`config.mk`:
```
export PLATFORM = ihp-sg13g2
export DESIGN_NAME = alu_pipe_flat
export DESIGN_NICKNAME = d
export VERILOG_FILES = /design/src/rtl/alu_pipe_if.sv /design/src/rtl/alu_pipe.sv /design/src/flat_wrapper.sv
export SDC_FILE = /design/constraint.sdc
export NUM_CORES = 1
export LEC_CHECK = 0
export ABC_AREA = 1
export BUFFER_PORTS_ARGS = -buffer_cell sg13g2_buf_1
export CAP_MARGIN = 40
export CORE_MARGIN = 20
export CORE_UTILIZATION = 50
export CTS_CLUSTER_SIZE = 8
export DETAILED_ROUTE_END_ITERATION = 6
export PLACE_DENSITY = 0.69
export SYNTH_ARGS = -nofsm -noshare
export SYNTH_HDL_FRONTEND = slang
export SYNTH_SLANG_ARGS = --single-unit
```
`constraint.sdc`:
```
create_clock -name clk -period 1.4 [get_ports clk]
set_input_delay 0.07 -clock clk [delete_from_list [all_inputs] [get_ports clk]]
set_output_delay 0.07 -clock clk [all_outputs]
set_load 0.02 [all_outputs]
```
`src/rtl/alu_pipe_if.sv`:
```
// alu_pipe_if: handshake bundle for the alu_pipe block.
// The input channel carries operands and opcode with in_valid/in_ready.
// The output channel carries the result and flag set with out_valid/out_ready.
// The master modport is the producer/consumer side (decode stage plus write-back).
// The slave modport is the ALU side.
interface alu_pipe_if #(
   parameter int WIDTH = 8
);
   logic             in_valid;
   logic             in_ready;
   logic [WIDTH-1:0] operand_a;
   logic [WIDTH-1:0] operand_b;
   logic [2:0]       alu_op;
   logic             out_valid;
   logic             out_ready;
   logic [WIDTH-1:0] result;
   logic             zero_flag;
   logic             carry_flag;
   logic             negative_flag;
   logic             overflow_flag;

   modport master (
      output in_valid, operand_a, operand_b, alu_op, out_ready,
      input  in_ready, out_valid, result,
      input  zero_flag, carry_flag, negative_flag, overflow_flag
   );

   modport slave (
      input  in_valid, operand_a, operand_b, alu_op, out_ready,
      output in_ready, out_valid, result,
      output zero_flag, carry_flag, negative_flag, overflow_flag
   );
endinterface

```
`src/rtl/alu_pipe.sv`:
```
// alu_pipe: handshaked, registered ALU with a zero/carry/negative/overflow flag set.
// Non-multiply ops are computed combinationally and registered on accept.
//
// Optional feature macro ALU_PIPE_MUL_EN:
// - Defined: op 111 runs a WIDTH-cycle shift-add multiply on a small IDLE/MUL state machine.
// - Undefined: the multiply is absent, and op 111 completes in one cycle with result 0.
module alu_pipe #(
   parameter int WIDTH = 8
) (
   input  logic       clk,
   input  logic       rst_n,
   alu_pipe_if.slave  bus
);

   localparam logic [2:0] OP_ADD = 3'b000;
   localparam logic [2:0] OP_SUB = 3'b001;
   localparam logic [2:0] OP_AND = 3'b010;
   localparam logic [2:0] OP_OR  = 3'b011;
   localparam logic [2:0] OP_XOR = 3'b100;
   localparam logic [2:0] OP_SHL = 3'b101;
   localparam logic [2:0] OP_SHR = 3'b110;
   localparam logic [2:0] OP_MUL = 3'b111;

   // Shift amounts at or above this value flush the operand completely.
   localparam logic [WIDTH-1:0] SHIFT_LIMIT = WIDTH[WIDTH-1:0];

   logic             accept_s;
   logic             out_free_s;
   logic             idle_s;
   logic             is_mul_s;
   logic [WIDTH:0]   sum_s;
   logic [WIDTH:0]   diff_s;
   logic [WIDTH-1:0] alu_res_s;
   logic             alu_carry_s;
   logic             alu_ovf_s;
   logic             load_mul_s;
   logic [WIDTH-1:0] mul_res_s;
   logic             mul_carry_s;

   logic [WIDTH-1:0] result_r;
   logic             zero_r;
   logic             carry_r;
   logic             negative_r;
   logic             overflow_r;
   logic             out_valid_r;

   // The output slot is free when it is empty or drained on this edge.
   // in_ready deliberately ignores in_valid.
   assign out_free_s   = !out_valid_r || bus.out_ready;
   assign bus.in_ready = idle_s && out_free_s && rst_n;
   assign accept_s     = bus.in_valid && bus.in_ready;

`ifdef ALU_PIPE_MUL_EN
   typedef enum logic [0:0] {
      IDLE = 1'b0,
      MUL  = 1'b1
   } state_t;

   localparam int              CNT_W     = $clog2(WIDTH);
   localparam logic [CNT_W-1:0] LAST_STEP = CNT_W'(WIDTH - 1);

   state_t             state_r;
   state_t             state_n_s;
   logic [2*WIDTH-1:0] mcand_r;
   logic [2*WIDTH-1:0] prod_r;
   logic [2*WIDTH-1:0] prod_n_s;
   logic [WIDTH-1:0]   mplier_r;
   logic [CNT_W-1:0]   step_r;

   assign idle_s      = (state_r == IDLE);
   assign is_mul_s    = (bus.alu_op == OP_MUL);
   assign load_mul_s  = (state_r == MUL) && (step_r == LAST_STEP);
   assign mul_res_s   = prod_n_s[WIDTH-1:0];
   assign mul_carry_s = |prod_n_s[2*WIDTH-1:WIDTH];

   // Accumulate the shifted multiplicand when the current multiplier bit is set.
   always_comb begin
      prod_n_s = prod_r;
      if (mplier_r[0]) begin
         prod_n_s = prod_r + mcand_r;
      end else begin
         prod_n_s = prod_r;
      end
   end

   // Multiply sequencer state register.
   always_ff @(posedge clk) begin
      if (!rst_n) begin
         state_r <= IDLE;
      end else begin
         state_r <= state_n_s;
      end
   end

   // IDLE leaves only on an accepted multiply. MUL returns after the final partial-product step.
   always_comb begin
      state_n_s = state_r;
      case (state_r)
         IDLE: begin
            if (accept_s && is_mul_s) begin
               state_n_s = MUL;
            end else begin
               state_n_s = IDLE;
            end
         end
         MUL: begin
            if (load_mul_s) begin
               state_n_s = IDLE;
            end else begin
               state_n_s = MUL;
            end
         end
         default: state_n_s = IDLE;
      endcase
   end

   // Shift-add datapath: one multiplier bit consumed per cycle. A reset abandons the operation.
   always_ff @(posedge clk) begin
      if (!rst_n) begin
         mcand_r  <= {(2*WIDTH){1'b0}};
         prod_r   <= {(2*WIDTH){1'b0}};
         mplier_r <= {WIDTH{1'b0}};
         step_r   <= {CNT_W{1'b0}};
      end else if (accept_s && is_mul_s) begin
         mcand_r  <= {{WIDTH{1'b0}}, bus.operand_a};
         prod_r   <= {(2*WIDTH){1'b0}};
         mplier_r <= bus.operand_b;
         step_r   <= {CNT_W{1'b0}};
      end else if (state_r == MUL) begin
         mcand_r  <= mcand_r << 1'b1;
         prod_r   <= prod_n_s;
         mplier_r <= mplier_r >> 1'b1;
         step_r   <= step_r + CNT_W'(1);
      end
   end
`else
   assign idle_s      = 1'b1;
   assign is_mul_s    = 1'b0;
   assign load_mul_s  = 1'b0;
   assign mul_res_s   = {WIDTH{1'b0}};
   assign mul_carry_s = 1'b0;
`endif

   // Single-cycle ALU.
   // Add and sub are computed one bit wider so the top bit is the carry (add) or borrow (sub).
   always_comb begin
      sum_s       = {1'b0, bus.operand_a} + {1'b0, bus.operand_b};
      diff_s      = {1'b0, bus.operand_a} - {1'b0, bus.operand_b};
      alu_res_s   = {WIDTH{1'b0}};
      alu_carry_s = 1'b0;
      alu_ovf_s   = 1'b0;
      case (bus.alu_op)
         OP_ADD: begin
            alu_res_s   = sum_s[WIDTH-1:0];
            alu_carry_s = sum_s[WIDTH];
            alu_ovf_s   = (bus.operand_a[WIDTH-1] == bus.operand_b[WIDTH-1]) &&
                          (sum_s[WIDTH-1] != bus.operand_a[WIDTH-1]);
         end
         OP_SUB: begin
            alu_res_s   = diff_s[WIDTH-1:0];
            alu_carry_s = diff_s[WIDTH];
            alu_ovf_s   = (bus.operand_a[WIDTH-1] != bus.operand_b[WIDTH-1]) &&
                          (diff_s[WIDTH-1] != bus.operand_a[WIDTH-1]);
         end
         OP_AND: alu_res_s = bus.operand_a & bus.operand_b;
         OP_OR:  alu_res_s = bus.operand_a | bus.operand_b;
         OP_XOR: alu_res_s = bus.operand_a ^ bus.operand_b;
         OP_SHL: begin
            if (bus.operand_b >= SHIFT_LIMIT) begin
               alu_res_s = {WIDTH{1'b0}};
            end else begin
               alu_res_s = bus.operand_a << bus.operand_b;
            end
         end
         OP_SHR: begin
            if (bus.operand_b >= SHIFT_LIMIT) begin
               alu_res_s = {WIDTH{1'b0}};
            end else begin
               alu_res_s = bus.operand_a >> bus.operand_b;
            end
         end
         // The single-cycle path yields 0 here. With the multiplier built, the product comes from the MUL sequence instead.
         OP_MUL:  alu_res_s = {WIDTH{1'b0}};
         default: alu_res_s = {WIDTH{1'b0}};
      endcase
   end

   // Output register: loads on a single-cycle accept or the final multiply step.
   // Otherwise it holds, and out_valid drops once the consumer takes the result.
   always_ff @(posedge clk) begin
      if (!rst_n) begin
         result_r    <= {WIDTH{1'b0}};
         zero_r      <= 1'b0;
         carry_r     <= 1'b0;
         negative_r  <= 1'b0;
         overflow_r  <= 1'b0;
         out_valid_r <= 1'b0;
      end else if (accept_s && !is_mul_s) begin
         result_r    <= alu_res_s;
         zero_r      <= (alu_res_s == {WIDTH{1'b0}});
         carry_r     <= alu_carry_s;
         negative_r  <= alu_res_s[WIDTH-1];
         overflow_r  <= alu_ovf_s;
         out_valid_r <= 1'b1;
      end else if (load_mul_s) begin
         result_r    <= mul_res_s;
         zero_r      <= (mul_res_s == {WIDTH{1'b0}});
         carry_r     <= mul_carry_s;
         negative_r  <= mul_res_s[WIDTH-1];
         overflow_r  <= 1'b0;
         out_valid_r <= 1'b1;
      end else if (bus.out_ready) begin
         out_valid_r <= 1'b0;
      end
   end

   assign bus.out_valid     = out_valid_r;
   assign bus.result        = result_r;
   assign bus.zero_flag     = zero_r;
   assign bus.carry_flag    = carry_r;
   assign bus.negative_flag = negative_r;
   assign bus.overflow_flag = overflow_r;

endmodule

```
`src/flat_wrapper.sv`:
```
// flat-port wrapper written by rule: the top's interface ports become plain ports
module alu_pipe_flat 
#(
   parameter int WIDTH = 8
)
  (clk, rst_n, bus_in_valid, bus_operand_a, bus_operand_b, bus_alu_op, bus_out_ready, bus_in_ready, bus_out_valid, bus_result, bus_zero_flag, bus_carry_flag, bus_negative_flag, bus_overflow_flag);
  alu_pipe_if #(.WIDTH(WIDTH)) bus_i ();
  input  logic clk;
  input  logic rst_n;
  input wire logic [$bits(bus_i.in_valid)-1:0] bus_in_valid;
  input wire logic [$bits(bus_i.operand_a)-1:0] bus_operand_a;
  input wire logic [$bits(bus_i.operand_b)-1:0] bus_operand_b;
  input wire logic [$bits(bus_i.alu_op)-1:0] bus_alu_op;
  input wire logic [$bits(bus_i.out_ready)-1:0] bus_out_ready;
  output wire logic [$bits(bus_i.in_ready)-1:0] bus_in_ready;
  output wire logic [$bits(bus_i.out_valid)-1:0] bus_out_valid;
  output wire logic [$bits(bus_i.result)-1:0] bus_result;
  output wire logic [$bits(bus_i.zero_flag)-1:0] bus_zero_flag;
  output wire logic [$bits(bus_i.carry_flag)-1:0] bus_carry_flag;
  output wire logic [$bits(bus_i.negative_flag)-1:0] bus_negative_flag;
  output wire logic [$bits(bus_i.overflow_flag)-1:0] bus_overflow_flag;
  assign bus_i.in_valid = bus_in_valid;
  assign bus_i.operand_a = bus_operand_a;
  assign bus_i.operand_b = bus_operand_b;
  assign bus_i.alu_op = bus_alu_op;
  assign bus_i.out_ready = bus_out_ready;
  assign bus_in_ready = bus_i.in_ready;
  assign bus_out_valid = bus_i.out_valid;
  assign bus_result = bus_i.result;
  assign bus_zero_flag = bus_i.zero_flag;
  assign bus_carry_flag = bus_i.carry_flag;
  assign bus_negative_flag = bus_i.negative_flag;
  assign bus_overflow_flag = bus_i.overflow_flag;
  alu_pipe #(.WIDTH(WIDTH)) u_core (.clk(clk), .rst_n(rst_n), .bus(bus_i));
endmodule
```
# Yosys cells after proc, flatten, opt, wreduce, memory -nomap -nowiden
# Cells that the tools add are included.
word_totals:
  reg_bits: 13
  in_bits: 23
  elab_cells: 46
op_classes:
  n_addsub: 2
  n_lt_le_gt_ge: 1
  n_eq_ne: 11
  shift: 2
  n_mux: 12
  n_bitwise: 3
  reduce_logical: 9
ops:
  columns: ["cell", "count"]
  rows:
  - ["$pmux W8 S8", 1]
  - ["$mux W8", 3]
  - ["$eq A3 B3 Y1 const B", 4]
  - ["$add A8 B8 Y9", 1]
  - ["$sub A8 B8 Y9", 1]
  - ["$and A8 B8 Y8", 1]
  - ["$ge A8 B4 Y1 const B", 1]
  - ["$logic_not A8 Y1", 1]
  - ["$or A8 B8 Y8", 1]
  - ["$shl A8 B8 Y8", 1]
  - ["$shr A8 B8 Y8", 1]
  - ["$xor A8 B8 Y8", 1]
  - ["$eq A3 B2 Y1 const B", 2]
  - ["$mux W1", 6]
  - ["$logic_and A1 B1 Y1", 4]
  - ["$pmux W1 S2", 2]
  - ["$eq A3 B1 Y1 const B", 1]
  - ["$logic_not A3 Y1", 1]
  - ["$ne A1 B1 Y1", 3]
  - ["$reduce_bool A2 Y1", 1]
  - ["$eq A1 B1 Y1", 1]
  - ["$logic_not A1 Y1", 1]
  - ["$logic_or A1 B1 Y1", 1]

# Depth between registers and ports, before layout
# Gate-level depths: netlist of run 1.
logic_depth:
  ltp_word: 5
  mapped_depth: 18
  mapped_depth_nobuf: 18

# Worst setup path after synthesis of run 1
# No wires, ideal clock.
synth_timing:
  path_type: "register to register"
  startpoint: "register u_core.out_valid_r (netlist: u_core.bus.out_valid)"
  endpoint: "register u_core.zero_r (netlist: u_core.bus.zero_flag)"
  setup_time_ns: 0.118
  arrival_time_ns: 1.339
  setup_slack_ns: -0.057
  stages_incl_launch_ff: 13
  period_less_slack_ns: 1.457
  path_cell_list: "dfrbpq_1 a21oi_1 nand2_1 nor4_1 and3_1 nand2_1 nor2_1 nand3_1 nor2b_1 nand2_1 nor2_1 nand2_1 nand2_1"
synth_between:
  elab_chain_len: 4
synth_lines:
  columns: ["element", "line", "rtl"]
  rows:
  - ["from (decl)", "alu_pipe.sv:45", "logic out_valid_r;"]
  - ["from (signal assigned)", "alu_pipe.sv:197", "out_valid_r <= 1'b0;"]
  - ["from (signal assigned)", "alu_pipe.sv:204", "out_valid_r <= 1'b1;"]
  - ["from (signal assigned)", "alu_pipe.sv:211", "out_valid_r <= 1'b1;"]
  - ["$logic_not A1 Y1", "alu_pipe.sv:49", "assign out_free_s = !out_valid_r || bus.out_ready;"]
  - ["$logic_or A1 B1 Y1", "alu_pipe.sv:49", null]
  - ["$logic_and A1 B1 Y1", "alu_pipe.sv:50", "assign bus.in_ready = idle_s && out_free_s && rst_n;"]
  - ["net bus_in_ready", "flat_wrapper.sv:15", "output wire logic [$bits(bus_i.in_ready)-1:0] bus_in_ready;"]
  - ["$logic_and A1 B1 Y1", "alu_pipe.sv:51", "assign accept_s = bus.in_valid && bus.in_ready;"]
  - ["to (signal assigned)", "alu_pipe.sv:200", "zero_r <= (alu_res_s == {WIDTH{1'b0}});"]
  - ["to (signal assigned)", "alu_pipe.sv:207", "zero_r <= (mul_res_s == {WIDTH{1'b0}});"]
  - ["to (decl)", "alu_pipe.sv:41", "logic zero_r;"]
# The timed path passes the listed nets, and every way through them passes these cells.
# A chain may end at the register's enable or synchronous reset.

# Worst setup path after layout of run 1
layout_timing:
  startpoint: "input bus_operand_b[0]"
  endpoint: "register u_core.zero_r (netlist: u_core.bus.zero_flag)"
layout_between:
  elab_chain_len: 5
  elab_cells_between_ends: 13
layout_lines:
  columns: ["element", "line", "rtl"]
  rows:
  - ["from (decl)", "flat_wrapper.sv:12", "input wire logic [$bits(bus_i.operand_b)-1:0] bus_operand_b;"]
  - ["$ge A8 B4 Y1 (tied with other cells)", "alu_pipe.sv:169, alu_pipe.sv:176", null]
  - ["$mux W8, on equally long branches", "alu_pipe.sv:176, alu_pipe.sv:169", null]
  - ["$pmux W8 S8 (*)", "alu_pipe.sv:152", "case (bus.alu_op)"]
  - ["$logic_not A8 Y1 (*)", "alu_pipe.sv:200", null]
  - ["$mux W1 (*)", "alu_pipe.sv:198", "end else if (accept_s && !is_mul_s) begin"]
# Mark *: on every way between the ends. The rest lies on a longest branch, timed or not. The select of a mux whose other input is x is not followed.

==> flow_metrics.tcl, run 1 <==
set metrics [dict create \
    status "finished clean" \
    grt_pass1_wl_mm 13.7 \
    setup_viol 0 \
    tightest_slew_ps 212 \
    grt_setup_unrepaired "yes" \
    cp.arrival_ps 1340 \
    antenna_found_initial 0 \
    crit_type "in2reg" \
    synth_area_leaders "nand2_1 (22%), dfrbpq_1 (18%), nor2_1 (11%)" \
    layout-drive-gt1-share_pct 4.66 \
    cp-startpoint "bus_operand_b[0]" \
    fmax_ghz 0.779 \
    num_vias 2620 \
    cts_tree "done" \
    min_from "bus_in_valid" \
    htree_levels 1 \
    hold_path.class "in2reg" \
    die_width_um 121 \
    drv_slew 0 \
    port_buffers 36 \
    total_power_mw 1.00 \
    syn_avg_cell_area_um2 9.34 \
    reg2regPathDepth 12 \
    critPathCapture "u_core.bus.zero_flag" \
    gp_congestion 0.500 \
    drtPass1Iterations 4 \
    tap_cells 0 \
    initial_core_util_pct 54.1 \
    grt_overflow 0 \
    vias_per_cell 5.30 \
    setup.worst_path.start_class "input pin" \
    drt-initial-drc-count 108 \
    fillers 374 \
    crit_fanout 5 \
    maxCapViolations 0 \
    timing.hold.ws_ps 78.3 \
    vdd_drop_max_v 0.00263 \
    postSynthCellCount 355 \
    r2r_end "u_core.bus.zero_flag" \
    num_rows 20 \
    die_area_um2 14700 \
    wl_per_cell_um 17.2 \
    drc 0 \
    setup_ws_ps 116 \
    required_ps 1460 \
    numCtsBuffers 3 \
    cts-root-buf "buf_4" \
    num_antenna_cells 0 \
    p_leak_nw 120 \
    clkTransAtPathRegs_ps 40 \
    yosysTopAreaCell "nand2_1" \
    grt_max_degree 9 \
    drv_fanout 0 \
    fin_crit_ps 1280 \
    rr_startpoint "u_core.bus.out_valid" \
    timing.slew.headroom_pct 91.5 \
    area_delta_synth_final_pct 32.2 \
    cts_sinks 12 \
    timing.final.hold_violations 0 \
    hpwlAfterDp_mm 7.52 \
    yosysWarnings 1 \
    setup_tns_ps 0 \
    place_ws_ps -67.3 \
    utilization_pct 71.5 \
    clk_latency_ps 170 \
    grt_use_total_pct 8.07 \
    core-area_um2 6130 \
    ys_types 26 \
    boundaryPins 37 \
    nets 519 \
    wirelength_mm 8.51 \
    synth_top_area_share_pct 22.3 \
    worstSetupEndpointType "flip-flop" \
    yosysSeqAreaShare_pct 17.7 \
    drtAntennaViolNets 0 \
    die_y_um 121 \
    clock_path_buffers 2 \
    power_density_nw_per_um2 228 \
    r2r_slack_ps 130 \
    syn_area_um2 3320 \
    fin_skew_ps 2.43 \
    grt_pass1_vias 2462 \
    ys_ff_latch 12 \
    timing.final.crit_share_pct 91.7 \
]
-- state kept, by name (all words and copies together) (netlist names) --
| signal | cells |
|---|---|
| u_core.bus.out_valid | 1 |
| u_core.bus.zero_flag | 1 |
| u_core.bus.carry_flag | 1 |
| u_core.bus.result | 7 |
| u_core.bus.negative_flag | 1 |
| u_core.bus.overflow_flag | 1 |
-- cell type report --
| type | count | area (um2) | share of cell area, % |
|---|---|---|---|
| multi-input combinational | 282 | 2410 | 55.0 |
| timing repair buffer | 129 | 945 | 21.6 |
| sequential | 12 | 588 | 13.4 |
| inverter | 56 | 308 | 7.03 |
| tie | 12 | 87.1 | 1.99 |
| clock buffer | 3 | 43.5 | 0.993 |
-- worst max-delay path, stage by stage --
cell and delay, ps:
buf_1 100, nand2_1 110, nand2_2 60, nand3_1 120, nand3_1 110, nand3_1 150
nand3_1 110, buf_1 90, nand3_1 70, nand3_1 60, nand3_1 110, nor2_1 90
nand2_1 60, nand2_1 40
-- synthesized netlist by cell type, drive strengths merged --
| master | count |
|---|---|
| o21ai | 22 |
| and3 | 2 |
| tiehi | 1 |
| dfrbpq | 12 |
| nand2b | 5 |
| nor2b | 8 |
| nor3 | 6 |
| nand3 | 35 |
| a21o | 1 |
| buf | 4 |
| nor2 | 50 |
| inv | 56 |
| nand4 | 3 |
| nand3b | 1 |
| a22oi | 10 |
| xnor2 | 4 |
| nor4 | 1 |
| a21oi | 25 |
| a221oi | 2 |
| nand2 | 105 |
| and2 | 2 |
-- metrics by stage --
step,std cells,area [um2]
2_1_floorplan,366,3400
3_3_place_gp,487,4280
3_5_place_dp,487,4280
4_1_cts,490,4330
5_1_grt,494,4390
6_report,494,4390
-- power by group --
| group | switching, mW | internal (mW) |
|---|---|---|
| clock | 0.0691 | 0.0788 |
| sequential | 0.00697 | 0.493 |
| combinational | 0.220 | 0.132 |
-- how the worst min path moves through the flow --
stage | end | cells past startpoint | slack (ps)
after floorplan | u_core.bus.out_valid | 2 | 160
after global placement | u_core.bus.out_valid | 3 | 250
after detailed placement | u_core.bus.out_valid | 3 | 260
after CTS | u_core.bus.out_valid | 3 | 80
after global routing | u_core.bus.out_valid | 3 | 100
final | u_core.bus.out_valid | 3 | 80
-- layer usage --
layer | vias up | global-route usage [%] | wire [um]
Metal1 | 1420 | - | -
Metal2 | 1136 | 20.7 | 4440
Metal3 | 64 | 12.5 | 3760
Metal4 | 0 | 0 | 316
Metal5 | - | 0 | 0
-- timing repair --
action / 4_1_cts / 5_1_grt
hold buffers: 0 / 0
endpoints found under the setup margin: 0 / 3
gates resized for setup: 0 / 6
setup buffers: 0 / 4
-- cells by family after synthesis --
group                  share of synthesized area [%]
AO/OA/AOI/OAI                                   17.4
AND/OR/NAND/NOR                                 52.7
other                                          0.219
XOR/XNOR                                        1.75
flip-flops                                      17.7
buffers and inverters                           10.2
-- layout by cell type (no fill, tap or decap) --
cell type,netlist,routed
nand4_1,3,3
nor4_2,0,1
a221oi_1,2,2
buf_4,0,3
nand3_1,35,35
a22oi_1,10,10
dfrbpq_1,12,12
a21oi_2,0,1
nor2_1,48,47
nand2_1,102,99
nand2b_1,5,5
buf_1,2,124
and3_1,2,2
nor2_2,2,3
a21o_1,1,1
tiehi,1,12
buf_2,2,5
xnor2_1,4,4
inv_1,55,54
nand3b_1,1,1
and2_1,2,2
nor3_2,2,2
o21ai_1,22,22
a21oi_1,25,24
nand2_2,3,6
inv_2,1,2
nor2b_1,8,8
nor3_1,4,4
(Power assumes the default switching activity.)
==> inputs of run 2 (changes only) <==
--- a/config.mk
+++ b/config.mk
@@ -12,6 +12,7 @@
 export CORE_UTILIZATION = 50
 export CTS_CLUSTER_SIZE = 8
 export DETAILED_ROUTE_END_ITERATION = 6
+export MAX_ROUTING_LAYER = Metal4
 export PLACE_DENSITY = 0.69
 export SYNTH_ARGS = -nofsm -noshare
 export SYNTH_HDL_FRONTEND = slang
==> flow_metrics.tcl, run 2 (synthesized netlist as in run 1, its figures left out) <==
set metrics [dict create \
    setup_viol 0 \
    drtPass1Iterations 4 \
    grt_overflow 0 \
    cts_tree "done" \
    numCtsBuffers 3 \
    antenna_found_initial 0 \
    area_delta_synth_final_pct 32.2 \
    grt_use_total_pct 11.2 \
    timing.final.crit_share_pct 92.9 \
    place_ws_ps -67.3 \
    r2r_end "u_core.bus.zero_flag" \
    slowest_stage "nand3_1" \
    vdd_drop_max_v 0.00262 \
    drv_slew 0 \
    layout_common_cells "buf_1 (124), nand2_1 (99), inv_1 (54)" \
    grt_pass1_vias 2473 \
    timing.hold.ws_ps 77.4 \
    clock_path_buffers 2 \
    grt_setup_unrepaired "yes" \
    hold_path.class "in2reg" \
    setup.worst_path.start_class "input pin" \
    path_buf_inv 2 \
    setup_tns_ps 0 \
    status "finished clean" \
    use_metal4_pct 0 \
    required_ps 1460 \
    p_leak_nw 120 \
    fin_crit_ps 1300 \
    maxCapViolations 0 \
    drv_fanout 0 \
    num_antenna_cells 0 \
    utilization_pct 71.5 \
    grtUsagemetal2_pct 20.8 \
    layout-drive-gt1-share_pct 4.66 \
    clk_latency_ps 170 \
    crit_path_cell_trace "buf_1 > nand2_1 > nand2_2 > nand3_1 > nand3_1 > nand3_1 > nand3_1 > buf_1 > nand3_1 > nand3_1 > nand3_1 > nor2b_1 > nand2_1 > nand2_1" \
    rr_startpoint "u_core.bus.out_valid" \
    holdPathStages 3 \
    timing.final.hold_violations 0 \
    cp-startpoint "bus_operand_b[0]" \
    die_y_um 121 \
    num_vias 2609 \
    clkTransAtPathRegs_ps 40 \
    drt-initial-drc-count 105 \
    tightest_slew_ps 224 \
    reg2regPathDepth 12 \
    wl_per_cell_um 17.2 \
    dp.cells 487 \
    largest_register_ffs 7 \
    crit_path_max_incr_delay_ps 150 \
    grt_use_metal3_pct 12.5 \
    crit_fanout 5 \
    timing.slew.headroom_pct 91.1 \
    vias_per_cell 5.28 \
    initial_core_util_pct 54.1 \
    nets 519 \
    min_to "u_core.bus.out_valid" \
    cp.arrival_ps 1360 \
    fin_area_um2 4390 \
    wirelength_mm 8.48 \
    r2r_slack_ps 130 \
    drtAntennaViolNets 0 \
    cts_sinks 12 \
    gp_congestion 0.616 \
    setup_ws_ps 100 \
    num_rows 20 \
    fin_skew_ps 1.71 \
    grt_pass1_wl_mm 13.7 \
    die_width_um 121 \
    final_common_cell "buf_1" \
    total_power_mw 1.00 \
    worstSetupEndpointType "flip-flop" \
    cp_top_family "simple AND/OR/NAND/NOR gates" \
    postPlaceCellArea_um2 4280 \
    core-area_um2 6130 \
    power_density_nw_per_um2 228 \
    htree_levels 1 \
    grt_max_degree 9 \
    fmax_ghz 0.769 \
    die_area_um2 14700 \
    cts-root-buf "buf_4" \
    port_buffers 36 \
    tap_cells 0 \
    drc 0 \
    post_layout_nonfiller_instances 494 \
    boundaryPins 37 \
    path_common_cell "nand3_1" \
    top_usage_layer "Metal2" \
    crit_type "in2reg" \
    min_from "bus_in_valid" \
    hpwlAfterDp_mm 7.52 \
]
## run 2: cell counts in the layout (fill, tap and decap cells not counted)
No cell type changed its count.
## run 2: final cells by class
type | instances | area (um2)
multi-input cells | 282 | 2410
inverters | 56 | 308
fillers | 374 | 1750
flip-flops and latches | 12 | 588
tie cells | 12 | 87.1
repair buffers | 129 | 945
clock buffers | 3 | 43.5
## run 2: repair_timing
action                                  CTS  global route
endpoints found under the setup margin    0             3
setup buffers                             0             4
hold buffers                              0             0
gates resized for setup                   0             6
## run 2: power by group
group | internal, mW | switching [mW]
Clock | 0.0788 | 0.0703
Sequential | 0.493 | 0.00690
Combinational | 0.132 | 0.220
## run 2: routing by layer
metal   vias to the layer above  routed length [um]
Metal5                        -                   0
Metal4                        0                 315
Metal3                       67                3760
Metal2                     1123                4410
Metal1                     1419                   -
## run 2: how the worst max path moves through the flow
| stage | to | slack [ps] | depth (start not counted) |
|---|---|---|---|
| after floorplan | u_core.bus.zero_flag | 20 | 12 |
| after global placement | u_core.bus.zero_flag | -40 | 19 |
| after detailed placement | u_core.bus.zero_flag | -70 | 17 |
| after CTS | u_core.bus.zero_flag | 100 | 12 |
| after global routing | u_core.bus.zero_flag | -20 | 14 |
| final | u_core.bus.zero_flag | 100 | 14 |
## run 2: worst min-delay path: stages
cell	delay, ps
buf_1	70
a21oi_1	50
nor2_1	30
==> inputs of run 3 (changes only) <==
--- a/config.mk
+++ b/config.mk
@@ -14,6 +14,7 @@
 export DETAILED_ROUTE_END_ITERATION = 6
 export MAX_ROUTING_LAYER = Metal4
 export PLACE_DENSITY = 0.69
+export REMOVE_ABC_BUFFERS = 1
 export SYNTH_ARGS = -nofsm -noshare
 export SYNTH_HDL_FRONTEND = slang
 export SYNTH_SLANG_ARGS = --single-unit
==> constraint.sdc (replaced) <==
create_clock -name clk -period 1.4 [get_ports clk]
set_input_delay 0.07 -clock clk [delete_from_list [all_inputs] [get_ports clk]]
set_output_delay 0.07 -clock clk [all_outputs]
set_load 0.05 [all_outputs]
==> flow_metrics.tcl, run 3 (synthesized netlist as in run 1, its figures left out) <==
set metrics [dict create \
    slowest_stage "nand3_1" \
    rr_startpoint "u_core.bus.out_valid" \
    tightest_slew_ps 275 \
    initial_core_util_pct 54.1 \
    vias_per_cell 5.40 \
    dp.cells 485 \
    clk_latency_ps 170 \
    wirelength_mm 8.91 \
    fillers 377 \
    power_density_nw_per_um2 233 \
    grt_pass1_vias 2539 \
    setup_viol 0 \
    layout_common_cells "buf_1 (119), nand2_1 (93), inv_1 (54)" \
    drv_fanout 0 \
    num_vias 2667 \
    drv_slew 0 \
    port_buffers 36 \
    setup_tns_ps 0 \
    r2r_end "u_core.bus.zero_flag" \
    die_area_um2 14700 \
    drtAntennaViolNets 0 \
    fin_crit_ps 1330 \
    hold_path.class "in2reg" \
    min_to "u_core.bus.out_valid" \
    grt_overflow 0 \
    vdd_drop_max_v 0.00141 \
    fin_skew_ps 3.26 \
    numCtsBuffers 3 \
    worstSetupEndpointType "flip-flop" \
    largest_register_ffs 7 \
    cts-root-buf "buf_4" \
    reg2regPathDepth 12 \
    timing.final.hold_violations 0 \
    crit_fanout 6 \
    hpwlAfterDp_mm 7.79 \
    drc 0 \
    drtPass1Iterations 4 \
    die_width_um 121 \
    grt_max_degree 8 \
    timing.final.crit_share_pct 95.3 \
    setup.worst_path.start_class "input pin" \
    crit_path_cell_trace "buf_2 > nand2_2 > inv_2 > a21oi_1 > nand2_1 > nand3_1 > nand2_1 > nand2_1 > nand3_1 > nand3_1 > nand3_1 > nand3_1 > nor2_1 > nand2_1 > nand2_1" \
    drt-initial-drc-count 127 \
    timing.slew.headroom_pct 89.0 \
    core-area_um2 6130 \
    min_from "bus_in_valid" \
    num_antenna_cells 0 \
    gp_congestion 0.623 \
    final_common_cell "buf_1" \
    cp.arrival_ps 1390 \
    fmax_ghz 0.750 \
    cts_sinks 12 \
    tap_cells 0 \
    die_y_um 121 \
    holdPathStages 3 \
    required_ps 1460 \
    antenna_found_initial 0 \
    utilization_pct 72.8 \
    boundaryPins 37 \
    nets 519 \
    grt_use_total_pct 11.8 \
    post_layout_nonfiller_instances 494 \
    layout-drive-gt1-share_pct 7.49 \
    clock_path_buffers 2 \
    status "finished clean" \
    maxCapViolations 0 \
    wl_per_cell_um 18.0 \
    num_rows 20 \
    p_leak_nw 115 \
    r2r_slack_ps 130 \
    area_delta_synth_final_pct 34.7 \
    crit_path_max_incr_delay_ps 180 \
    htree_levels 1 \
    grt_pass1_wl_mm 14.4 \
    crit_type "in2reg" \
    cts_tree "done" \
    clkTransAtPathRegs_ps 40 \
]
==> run 3: repair_timing <==
item	in CTS	in global routing
endpoints found under the hold margin	0	0
setup buffers	0	6
setup endpoints to repair	0	4
hold buffers	0	0
resized for setup	0	21
==> run 3: worst max-delay path, delay by kind of cell <==
family	cells	cell delay, ps
AO/OA/AOI/OAI	1	70
AND/OR/NAND/NOR	12	1110
buffers and inverters	2	130
==> run 3: cell type report <==
cell class / instances / area (um2) / share of cell area [%]
multi-input combinational: 282 / 2440 / 54.7
clock buffer: 3 / 43.5 / 0.975
timing repair buffer: 129 / 998 / 22.3
tie: 12 / 87.1 / 1.95
inverter: 56 / 308 / 6.90
sequential: 12 / 588 / 13.2
==> run 3: per-layer routing <==
metal / track usage [%] / up-vias / wire [um]
Metal1: - / 1423 / -
Metal2: 22.3 / 1163 / 4630
Metal3: 12.7 / 81 / 3820
Metal4: 0 / 0 / 461
Metal5: - / - / 0
==> run 3: report_power, final <==
part | internal (mW) | switching, mW | total (mW)
logic | 0.140 | 0.252 | 0.392
clock network | 0.0788 | 0.0685 | 0.147
registers | 0.493 | 0.00734 | 0.500
==> run 3: stage by stage <==
step | cell area, um2 | hold WS [ps] | setup WS [ps] | power, mW
floorplan | 3360 | 165 | -421 | 0.730
global placement | 4280 | 245 | -50.6 | 0.864
detailed placement | 4280 | 246 | -96.4 | 0.873
CTS | 4330 | 64.0 | 74.0 | 1.02
global route | 4470 | 72.2 | -37.6 | 1.10
finish | 4470 | 74.4 | 66.4 | 1.04
==> run 3: how the worst max path moves through the flow <==
stage / from / to / slack [ps] / depth (start not counted)
2_1_floorplan: u_core.bus.out_valid / u_core.bus.zero_flag / -420 / 12
3_3_place_gp: bus_operand_b[4] / u_core.bus.zero_flag / -50 / 18
3_5_place_dp: bus_operand_b[6] / u_core.bus.zero_flag / -100 / 17
4_1_cts: u_core.bus.out_valid / u_core.bus.zero_flag / 70 / 12
5_1_grt: bus_operand_b[0] / u_core.bus.zero_flag / -40 / 17
6_report: bus_operand_b[0] / u_core.bus.zero_flag / 70 / 15
